### config.mk
export PLATFORM = asap7
export DESIGN_NAME = seg_scan_driver
export DESIGN_NICKNAME = d
export VERILOG_FILES = /design/src/rtl/seg_pkg.sv /design/src/rtl/glyph_decode.sv /design/src/rtl/seg_scan_driver.sv
export SDC_FILE = /design/constraint.sdc
export NUM_CORES = 1
export LEC_CHECK = 0
export ABC_AREA = 1
export BUFFER_PORTS_ARGS = -buffer_cell BUFx2_ASAP7_75t_R
export CAP_MARGIN = 25
export CORE_MARGIN = 1
export CORE_UTILIZATION = 40
export CORNER = WC
export DETAILED_ROUTE_END_ITERATION = 8
export GPL_ROUTABILITY_DRIVEN = 0
export GPL_TIMING_DRIVEN = 0
export MAX_ROUTING_LAYER = M5
export PLACE_DENSITY_LB_ADDON = 0.08
export SETUP_SLACK_MARGIN = 15.0
export SYNTH_ARGS = -nofsm -noshare
export SYNTH_HDL_FRONTEND = slang
export SYNTH_SLANG_ARGS = --single-unit
### constraint.sdc
# times in ps, capacitances in fF
create_clock -name clk -period 1830 [get_ports clk]
set_input_delay 457.5 -clock clk [delete_from_list [all_inputs] [get_ports clk]]
set_output_delay 457.5 -clock clk [all_outputs]
set_load 2 [all_outputs]
### src/rtl/seg_pkg.sv
// rtl/seg_pkg.sv - shared glyph codes and segment patterns for the 7-segment scan driver
package seg_pkg;

  localparam logic [3:0] GLYPH_OFF  = 4'hA;
  localparam logic [3:0] GLYPH_DASH = 4'hB;
  localparam logic [3:0] GLYPH_H    = 4'hC;
  localparam logic [3:0] GLYPH_L    = 4'hD;
  localparam logic [3:0] GLYPH_E    = 4'hE;
  localparam logic [3:0] GLYPH_P    = 4'hF;

  localparam logic [6:0] SEG_BLANK = 7'b1111111;

  // Active-low {g,f,e,d,c,b,a}
  function automatic logic [6:0] glyph_pattern(input logic [3:0] code);
    logic [6:0] p;
    case (code)
      4'h0:       p = 7'b1000000;
      4'h1:       p = 7'b1111001;
      4'h2:       p = 7'b0100100;
      4'h3:       p = 7'b0110000;
      4'h4:       p = 7'b0011001;
      4'h5:       p = 7'b0010010;
      4'h6:       p = 7'b0000010;
      4'h7:       p = 7'b1011000;
      4'h8:       p = 7'b0000000;
      4'h9:       p = 7'b0010000;
      GLYPH_OFF:  p = SEG_BLANK;
      GLYPH_DASH: p = 7'b0111111;
      GLYPH_H:    p = 7'b0001001;
      GLYPH_L:    p = 7'b1000111;
      GLYPH_E:    p = 7'b0000110;
      default:    p = 7'b0001100;
    endcase
    return p;
  endfunction

endpackage

### src/rtl/glyph_decode.sv
// rtl/glyph_decode.sv - combinational 4-bit glyph code to active-low segment pattern
module glyph_decode
  import seg_pkg::*;
(
  input  logic [3:0] code,
  output logic [6:0] pattern
);

  assign pattern = glyph_pattern(code);

endmodule

### src/rtl/seg_scan_driver.sv
// rtl/seg_scan_driver.sv - double-buffered multiplexed common-anode 7-segment scan driver
module seg_scan_driver
  import seg_pkg::*;
#(
  parameter int NUM_DIGITS   = 4,
  parameter int SCAN_DIV     = 50000,
  parameter int BLINK_FRAMES = 64
) (
  input  logic                    clk,
  input  logic                    rst,
  input  logic                    load,
  input  logic [4*NUM_DIGITS-1:0] codes,
  input  logic [NUM_DIGITS-1:0]   blink_mask,
  input  logic                    lz_en,
  input  logic                    blank_all,
  output logic [6:0]              seg,
  output logic [NUM_DIGITS-1:0]   an,
  output logic                    upd_pend,
  output logic                    frame_tick
);

  localparam int IW = $clog2(NUM_DIGITS);
  localparam int PW = $clog2(SCAN_DIV);
  localparam int FW = $clog2(BLINK_FRAMES + 1);
  localparam int CW = 4 * NUM_DIGITS;
  localparam logic [CW-1:0] CODES_OFF = {NUM_DIGITS{GLYPH_OFF}};

  logic [PW-1:0]         presc_q, presc_d;
  logic [IW-1:0]         idx_q, idx_d;
  logic [FW-1:0]         frame_cnt_q, frame_cnt_d;
  logic                  blink_phase_q, blink_phase_d;
  logic [CW-1:0]         shadow_q, shadow_d;
  logic [CW-1:0]         active_q, active_d;
  logic                  upd_pend_q, upd_pend_d;
  logic                  frame_tick_q, frame_tick_d;
  logic [6:0]            seg_q, seg_d;
  logic [NUM_DIGITS-1:0] an_q, an_d;

  logic       dwell_end;
  logic       frame_end;
  logic [3:0] cur_code;
  logic       cur_blink;
  logic       lead_zero;
  logic [6:0] cur_pattern;

  glyph_decode u_glyph_decode (
    .code    (cur_code),
    .pattern (cur_pattern)
  );

  always_comb begin
    presc_d       = presc_q;
    idx_d         = idx_q;
    frame_cnt_d   = frame_cnt_q;
    blink_phase_d = blink_phase_q;
    shadow_d      = shadow_q;
    active_d      = active_q;
    upd_pend_d    = upd_pend_q;
    frame_tick_d  = 1'b0;
    seg_d         = SEG_BLANK;
    an_d          = '1;
    cur_code      = GLYPH_OFF;
    cur_blink     = 1'b0;
    lead_zero     = 1'b1;

    dwell_end = (presc_q == PW'(SCAN_DIV - 1));
    frame_end = dwell_end && (idx_q == IW'(NUM_DIGITS - 1));

    presc_d = dwell_end ? '0 : presc_q + PW'(1);
    if (dwell_end) begin
      idx_d = frame_end ? '0 : idx_q + IW'(1);
    end

    // Commit reads the pre-edge shadow, so a boundary-cycle load stays pending.
    if (frame_end) begin
      frame_tick_d = 1'b1;
      if (upd_pend_q) begin
        active_d   = shadow_q;
        upd_pend_d = 1'b0;
      end
      if (frame_cnt_q == FW'(BLINK_FRAMES - 1)) begin
        frame_cnt_d   = '0;
        blink_phase_d = ~blink_phase_q;
      end else begin
        frame_cnt_d = frame_cnt_q + FW'(1);
      end
    end

    if (load) begin
      shadow_d   = codes;
      upd_pend_d = 1'b1;
    end

    for (int i = 0; i < NUM_DIGITS; i++) begin
      if (idx_q == IW'(i)) begin
        cur_code  = active_q[4*i +: 4];
        cur_blink = blink_mask[i];
      end
      if (i >= int'(idx_q) && active_q[4*i +: 4] != 4'h0) begin
        lead_zero = 1'b0;
      end
    end

    if (blank_all) begin
      seg_d = SEG_BLANK;
    end else if (cur_blink && blink_phase_q) begin
      seg_d = SEG_BLANK;
    end else if (lz_en && idx_q != '0 && lead_zero) begin
      seg_d = SEG_BLANK;
    end else begin
      seg_d = cur_pattern;
    end

    // First cycle of each dwell keeps all anodes off to avoid ghosting.
    if (!blank_all && presc_q != '0) begin
      for (int i = 0; i < NUM_DIGITS; i++) begin
        an_d[i] = (idx_q != IW'(i));
      end
    end
  end

  always_ff @(posedge clk or posedge rst) begin
    if (rst) begin
      presc_q       <= '0;
      idx_q         <= '0;
      frame_cnt_q   <= '0;
      blink_phase_q <= 1'b0;
      shadow_q      <= CODES_OFF;
      active_q      <= CODES_OFF;
      upd_pend_q    <= 1'b0;
      frame_tick_q  <= 1'b0;
      seg_q         <= SEG_BLANK;
      an_q          <= '1;
    end else begin
      presc_q       <= presc_d;
      idx_q         <= idx_d;
      frame_cnt_q   <= frame_cnt_d;
      blink_phase_q <= blink_phase_d;
      shadow_q      <= shadow_d;
      active_q      <= active_d;
      upd_pend_q    <= upd_pend_d;
      frame_tick_q  <= frame_tick_d;
      seg_q         <= seg_d;
      an_q          <= an_d;
    end
  end

  assign seg        = seg_q;
  assign an         = an_q;
  assign upd_pend   = upd_pend_q;
  assign frame_tick = frame_tick_q;

endmodule
==> results.yml, run 1 <==
route:
  highest_layer: "M5"
  wl_m4_um: 48
  num_vias: 3613
  first_pass_iters: 3
  m2_length_um: 461
  drc_errors: 0
  drt_iter0_markers: 59
  antenna_left: 0
  wl_um: 984
  wl_per_cell_um: 1.57
  m3_length_um: 452
  via_per_inst: 5.75
clock_network:
  cts.sinks: 71
  post-cts-setup-buffers: 0
  cts-resized-gates: 0
  clk_pin_slew_worst_paths_ps: 35
  htreeDepth: 3
  clock_path_buffers: 2
  cts_tree: "done"
  clk_latency_ps: 92
  cts_buffers: 9
  holdBufCountCts: 0
  root_buffer: "BUFx4"
sta:
  hold_ws_ps: 81.4
  hold_viol: 0
  fmax_mhz: 1350
  finalSetupViolations: 0
  setup_tns_ps: 0
  clock_skew_ps: 5.88
  period_needed_ps: 741
  rsz0062_at_grt: "no"
  maxSlewHeadroom: 0.541
  slew_viol_final: 0
  tightest_slew_ps: 147
  fin_ws_ps: 1089
  fin_crit_sh: 0.405
placed_design:
  port_buffers: 36
  place_hpwl_um: 782
  place_ws_ps: 1133
  dp.cells: 612
final_layout:
  syn_to_final_growth_pct: 18.2
  fin_nets: 558
  num-fill-cells: 806
  fin_cells: 628
  n_antenna_cell: 0
  drive_gt1_frac: 0.249
pwr:
  p_sw_frac: 0.283
  power_density_nw_per_um2: 820
  p_int_uw: 40.9
  p_seq_frac: 0.435
  p_total_uw: 58.1
  p_clk_frac: 0.463
  leakage_nw: 784
  irDropWorstVdd_mv: 0.288
  p_switching_uw: 16.4
  power_frac_comb: 0.102
die:
  coreArea_um2: 148
  start_util: 0.405
  die-width_um: 14.2
  die_area_um2: 203
  std_cell_rows: 45
  die_y_um: 14.2
  ios: 38
critical_path:
  r2r_setup_slack_ps: 1367
  cp.arrival_ps: 283
  critPathMaxFanout: 6
  setup.worst_path.start: "upd_pend"
  critical_path_required_ps: 1373
  reg2reg_depth: 9
  worstReg2RegStart: "idx_q[1]"
  end_kind: "output pin"
  start_kind: "register"
  reg2reg_to: "seg[1]"
  critPathKind: "reg -> out"
flow_run:
  cap_violations: 0
synthesis:
  synth_async_sr_flop_share: 1.00
  syn_inst: 414
  synth.avg_cell_area_um2: 0.145
  synth_seq_cells: 71
  ys_types: 32
  ys_dominant_reg_cell: "DFFASRHQNx1"
  syn_area_um2: 60.0
  ys_seq_area_frac: 0.449
  yosys_warnings: 1
min_path:
  holdPathEnd: "frame_cnt_q[6]"
  min_path_cells: 1
  hold_path.startpoint: "frame_cnt_q[6]"
  min_path_type: "reg -> reg"
global_routing:
  grt_pass1_vias: 3399
  grt_use_total: 0.0862
  grt-ovfl-total: 0
  grt_max_degree: 30
  grt_pass1_wl_mm: 1.69
run_status:
  status: "finished clean"
==> how the worst max path moves through the flow <==
stage | to | slack (ps) | cells past startpoint
final | upd_pend | 1089 | 3
after global routing | upd_pend | 1074 | 3
after CTS | upd_pend | 1083 | 3
after detailed placement | seg[1] | 1133 | 7
after global placement | seg[4] | 701 | 2
after floorplan | active_q[11] | 866 | 1
==> Yosys cell counts, types with 5 or more instances <==
master,number,area (um2)
DFFASRHQNx1,71,26.9
INVx1,65,2.84
NOR2x1,60,5.25
NAND2x1,37,3.24
AO21x1,21,1.84
OA21x2,21,2.14
OAI21x1,20,2.33
NOR3x1,18,2.89
XOR2x2,15,2.41
AND2x2,14,1.22
AOI21x1,14,1.63
AND3x1,9,0.787
BUFx2,9,0.656
NAND3x1,7,1.12
AOI22x1,5,0.729
==> routing by layer <==
metal / vias to the layer above / GRT usage
M1: 1459 / -
M2: 2051 / 0.165
M3: 87 / 0.119
M4: 16 / 0.0192
M5: 0 / 0.0237
M6: 0 / -
M7: - / -
==> registers in the layout (all words and copies together) (netlist names) <==
| name | cells |
|---|---|
| active_q | 16 |
| presc_q | 16 |
| shadow_q | 16 |
| frame_cnt_q | 7 |
| seg | 7 |
| an | 4 |
| idx_q | 2 |
| blink_phase_q | 1 |
| frame_tick | 1 |
| upd_pend | 1 |
==> cell type report <==
cell class / count / area [um2] / area share
buffer: 15 / 1.74 / 0.0245
timing repair buffer: 38 / 3.27 / 0.0461
clock inverter: 1 / 0.0875 / 0.00123
tie: 71 / 3.11 / 0.0438
tap: 90 / 2.62 / 0.0370
multi-input combinational: 258 / 28.2 / 0.397
inverter: 69 / 3.16 / 0.0446
clock buffer: 15 / 1.82 / 0.0257
sequential: 71 / 26.9 / 0.380
==> worst max-delay path, stage by stage (launching register included) <==
cell and delay, ps:
DFFASRHQNx1 89, BUFx2 44, INVx1 22, BUFx2 35
==> layout by cell type, fill, tap and decap left out, drive strengths merged <==
cell type and count:
AND2 15, AND3 9, AND4 3, AO21 21
AOI21 14, AOI22 5, BUF 68, DFFASRHQN 71
INV 70, NAND2 40, NAND3 9, NOR2 62
NOR3 18, OA21 21, OA211 1, OAI21 20
OAI22 2, OR3 1, TIEHI 71, XNOR2 1
XOR2 16
==> metrics by stage <==
stage / cell area, um2 / utilization
2_1_floorplan: 63.1 / -
3_3_place_gp: 68.3 / 0.461
3_5_place_dp: 69.0 / 0.465
4_1_cts: 70.9 / 0.478
5_1_grt: 70.9 / 0.478
6_report: 70.9 / 0.478
==> power by group through the flow <==
stage                     registers (mW)  clock network, mW  logic (mW)
after floorplan                   0.0259                  0     0.00429
after global placement            0.0260                  0     0.00558
after detailed placement          0.0260                  0     0.00597
after CTS                         0.0253             0.0274     0.00599
after global routing              0.0253             0.0287     0.00636
final                             0.0253             0.0269     0.00594
==> cell families after synthesis <==
kind of cell | after synthesis | share of synthesized area
AOI/OAI and AO/OA | 84 | 0.151
xor gates and xnor gates | 17 | 0.0457
DFF | 71 | 0.449
buffers and inverters | 84 | 0.0809
and+or+nand+nor | 157 | 0.273
other | 1 | 0.000729
Note: power is estimated with default switching activity, not from simulation.
==> run 2, diff against run 1 <==
clock period = 610 ps   (was 1830 ps; I/O delays follow)
==> run 2 against run 1 <==
  * Clock skew down 0.46 ps
  * Final cell count stayed put
  * Clock power increased to 3.0 times the previous value
  * Critical path type is now reg -> reg
  * Critical endpoint is now seg[1]
  * Highest routed layer unchanged
==> results.yml, run 2 (synthesized netlist as in run 1, its figures left out) <==
run_status:
  status: "finished clean"
die:
  die_area_um2: 203
  ios: 38
  start_util: 0.405
  coreArea_um2: 148
  std_cell_rows: 45
  die-width_um: 14.2
  die_y_um: 14.2
global_routing:
  grt_max_degree: 32
  grt-ovfl-total: 0
  grt_pass1_wl_mm: 1.68
  grt_pass1_vias: 3419
  grt_use_total: 0.0865
sta:
  setup_tns_ps: 0
  fmax_mhz: 2150
  rsz0062_at_grt: "no"
  maxSlewHeadroom: 0.537
  tightest_slew_ps: 148
  finalSetupViolations: 0
  period_needed_ps: 465
  clock_skew_ps: 5.41
  hold_viol: 0
  fin_crit_sh: 0.763
  slew_viol_final: 0
route:
  first_pass_iters: 2
  m3_length_um: 456
  wl_um: 993
  drc_errors: 0
  antenna_left: 0
  drt_iter0_markers: 61
  wl_m4_um: 58
  num_vias: 3530
  wl_per_cell_um: 1.58
  via_per_inst: 5.62
  m2_length_um: 456
critical_path:
  critPathKind: "reg -> reg"
  reg2reg_depth: 9
  cp.arrival_ps: 524
  critPathMaxFanout: 10
  start_kind: "register"
  critical_path_required_ps: 668
  end_kind: "register"
clock_network:
  holdBufCountCts: 0
  cts.sinks: 71
  post-cts-setup-buffers: 0
  clk_latency_ps: 92
  cts-resized-gates: 0
  cts_buffers: 9
  clock_path_buffers: 2
  cts_tree: "done"
  htreeDepth: 3
  root_buffer: "BUFx4"
  clk_pin_slew_worst_paths_ps: 33
placed_design:
  dp.cells: 612
  place_area_um2: 69.0
  port_buffers: 36
  place_hpwl_um: 786
pwr:
  p_total_uw: 174
  leakage_nw: 785
  power_density_nw_per_um2: 2450
  irDropWorstVdd_mv: 0.986
final_layout:
  drive_gt1_frac: 0.249
  fin_nets: 558
  design_area_um2: 71.0
  n_antenna_cell: 0
  top_regs: "active_q (16), presc_q (16), shadow_q (16)"
  final_cell_mix: "DFFASRHQNx1, TIEHIx1, INVx1, NOR2x1, BUFx2"
  syn_to_final_growth_pct: 18.3
  fin_cells: 628
flow_run:
  cap_violations: 0
min_path:
  min_path_type: "in -> async"
## run 2: power by group
part | internal (mW) | switching [mW] | leakage (nW) | total [mW]
registers | 0.0736 | 0.00177 | 152 | 0.0755
clock network | 0.0451 | 0.0366 | 34.7 | 0.0818
logic | 0.00610 | 0.0100 | 599 | 0.0167
total | 0.125 | 0.0484 | 785 | 0.174
## run 2: critical path, cell delays in order, from the launching register on
cell and delay (ps):
DFFASRHQNx1 102, BUFx12f 40, NOR2x2 23, BUFx12f 34, AND2x4 31, AOI21x1 71, NAND2x2 50, NOR2x2 27
NOR2x1 31, OAI21x1 18
## run 2: final cells by class
type / instances / area [um2]
Tap cell: 90 / 2.62
Inverter: 69 / 3.16
Buffer: 15 / 1.74
Sequential cell: 71 / 26.9
Clock buffer: 15 / 1.90
Timing Repair Buffer: 38 / 3.27
Multi-Input combinational cell: 258 / 28.2
Fill cell: 810 / 77.3
Clock inverter: 1 / 0.0875
Tie cell: 71 / 3.11
## run 2: worst paths after layout
check,start,to,slack [ps]
worst max-delay path,idx_q[1],seg[1],145
worst min-delay path,rst,presc_q[11],74
worst max register to register,idx_q[1],seg[1],145
worst min register to register,frame_cnt_q[6],frame_cnt_q[6],81
max in group asynchronous,rst,seg[6],415
min in group clk,frame_cnt_q[6],frame_cnt_q[6],81
## run 2: layer usage
metal | share of wire | global-route usage
M3 | 0.46 | 0.118
M5 | 0.021 | 0.0241
M2 | 0.46 | 0.168
M4 | 0.058 | 0.0180
M7 | 0 | -
M6 | 0 | -
## run 2: stage by stage
step | setup WS [ps] | hold WS [ps] | util
2_1_floorplan | 176 | 77.2 | -
3_3_place_gp | 99.4 | 82.3 | 0.461
3_5_place_dp | 146 | 82.7 | 0.465
4_1_cts | 142 | 71.2 | 0.479
5_1_grt | 118 | 68.0 | 0.479
6_report | 145 | 73.8 | 0.479
==> run 3, diff against run 2 <==
clock period = 430 ps   (was 610 ps; I/O delays follow)
==> run 3 against run 2 <==
  * Clock skew up 0.38 ps
  * Largest power group unchanged
  * Largest cell class unchanged
  * Count of clock-buffer cells in the layout is the same
  * Global-route usage rose by 0.21 points
  * Highest routed layer unchanged
  * Critical path type unchanged
  * Worst setup slack got worse by 130 ps
==> results.yml, run 3 (synthesized netlist as in run 1, its figures left out) <==
run_status:
  status: "finished clean"
clock_network:
  htreeDepth: 3
  clk_pin_slew_worst_paths_ps: 34
  clk_latency_ps: 92
  root_buffer: "BUFx4"
  clock_path_buffers: 2
  cts.sinks: 71
  cts_tree: "done"
  cts_buffers: 9
sta:
  finalSetupViolations: 0
  fin_crit_sh: 0.967
  fmax_mhz: 2410
  hold_viol: 0
  maxSlewHeadroom: 0.669
  hold_ws_ps: 31.0
  clock_skew_ps: 5.79
  period_needed_ps: 416
  slew_viol_final: 0
  rsz0062_at_grt: "yes"
  setup_tns_ps: 0
  tightest_slew_ps: 106
route:
  wl_per_cell_um: 1.56
  wl_mm: 1.05
  num_vias: 3832
  drt_iter0_markers: 78
  via_per_inst: 5.69
  antenna_left: 0
  first_pass_iters: 2
  drc_errors: 0
final_layout:
  fin_nets: 603
  syn_to_final_growth_pct: 26.3
  top_regs: "active_q (16), presc_q (16), shadow_q (16)"
  final_util: 0.511
  drive_gt1_frac: 0.331
  final_common_cell: "BUFx2"
  final-seq-area_um2: 26.9
  multi_input_area_um2: 29.1
  n_antenna_cell: 0
  final_cell_mix: "BUFx2, DFFASRHQNx1, TIEHIx1, INVx1, NOR2x1"
  num-fill-cells: 816
  fin_cells: 673
die:
  die-width_um: 14.2
  start_util: 0.405
  die_y_um: 14.2
  die_area_um2: 203
  std_cell_rows: 45
  coreArea_um2: 148
  ios: 38
global_routing:
  grt_pass1_vias: 3729
  grt_use_total: 0.0886
  grt_pass1_wl_mm: 1.75
  grt_max_degree: 30
  grt-ovfl-total: 0
pwr:
  power_density_nw_per_um2: 3240
  irDropWorstVdd_mv: 1.26
  leakage_nw: 911
critical_path:
  start_kind: "register"
  end_kind: "register"
  critPathKind: "reg -> reg"
  critPathMaxFanout: 6
  critical_path_required_ps: 493
  cp.arrival_ps: 479
placed_design:
  port_buffers: 36
  dp.cells: 612
  place_hpwl_um: 777
flow_run:
  cap_violations: 0
min_path:
  min_path_type: "in -> async"
-- run 3: changes by cell type in the layout (fill, tap and decap cells not counted), sizes merged --
| cell | change |
|---|---|
| BUF | +44 |
| NAND3 | +1 |
-- run 3: worst max-delay path, stage by stage (launching register included) --
cell         delay (ps)
DFFASRHQNx1          97
BUFx12               50
NOR2x2               23
BUFx12f              30
AND2x4               28
AOI21x1              34
NAND2x2              49
BUFx3                38
AOI21x1              15
OAI21x1              18
-- run 3: stage by stage --
stage / setup slack, ps / total power, mW / cell area (um2)
2_1_floorplan: 4.85 / 0.126 / 63.2
3_3_place_gp: -32.2 / 0.132 / 68.5
3_5_place_dp: -21.5 / 0.133 / 69.2
4_1_cts: 8.78 / 0.248 / 73.8
5_1_grt: 1.03 / 0.255 / 75.8
6_report: 14.3 / 0.246 / 75.8
-- run 3: repair_timing --
action	CTS	global route
setup buffers	26	16
gates resized for setup	17	12
hold buffers	0	0
pin swaps	7	9
gates cloned	0	3
setup endpoints to repair	30	28
-- run 3: power breakdown --
group | switching, mW | internal (mW)
clock | 0.0538 | 0.0612
combinational | 0.0142 | 0.00869
sequential | 0.00249 | 0.104
-- run 3: path summary, 6_finish.rpt --
| kind | start | to | slack, ps | cells past startpoint |
|---|---|---|---|---|
| min | rst | presc_q[11] | 31 | 2 |
| min in group clk | codes[10] | shadow_q[10] | 40 | 2 |
| max reg2reg | idx_q[1] | seg[6] | 14 | 9 |
| min reg2reg | frame_cnt_q[6] | frame_cnt_q[6] | 81 | 1 |
| max | idx_q[1] | seg[6] | 14 | 9 |
| max in group asynchronous | rst | seg[6] | 271 | 3 |
-- run 3: metal layers --
metal / share of wire / wire (um) / GRT usage / vias to the layer above
M7: 0 / 0 / - / -
M6: 0 / 0 / - / 0
M3: 0.47 / 496 / 0.127 / 116
M5: 0.021 / 22 / 0.0244 / 0
M4: 0.055 / 58 / 0.0176 / 17
M1: - / - / - / 1550
M2: 0.45 / 475 / 0.166 / 2149
-- run 3: final cells by class --
cell class / instances / area share
Buffer: 15 / 0.0246
Clock buffer: 15 / 0.0240
Clock inverter: 1 / 0.00115
Inverter: 69 / 0.0423
Multi-Input combinational cell: 259 / 0.384
Sequential cell: 71 / 0.355
Tap cell: 90 / 0.0346
Tie cell: 71 / 0.0410
Timing Repair Buffer: 82 / 0.0929
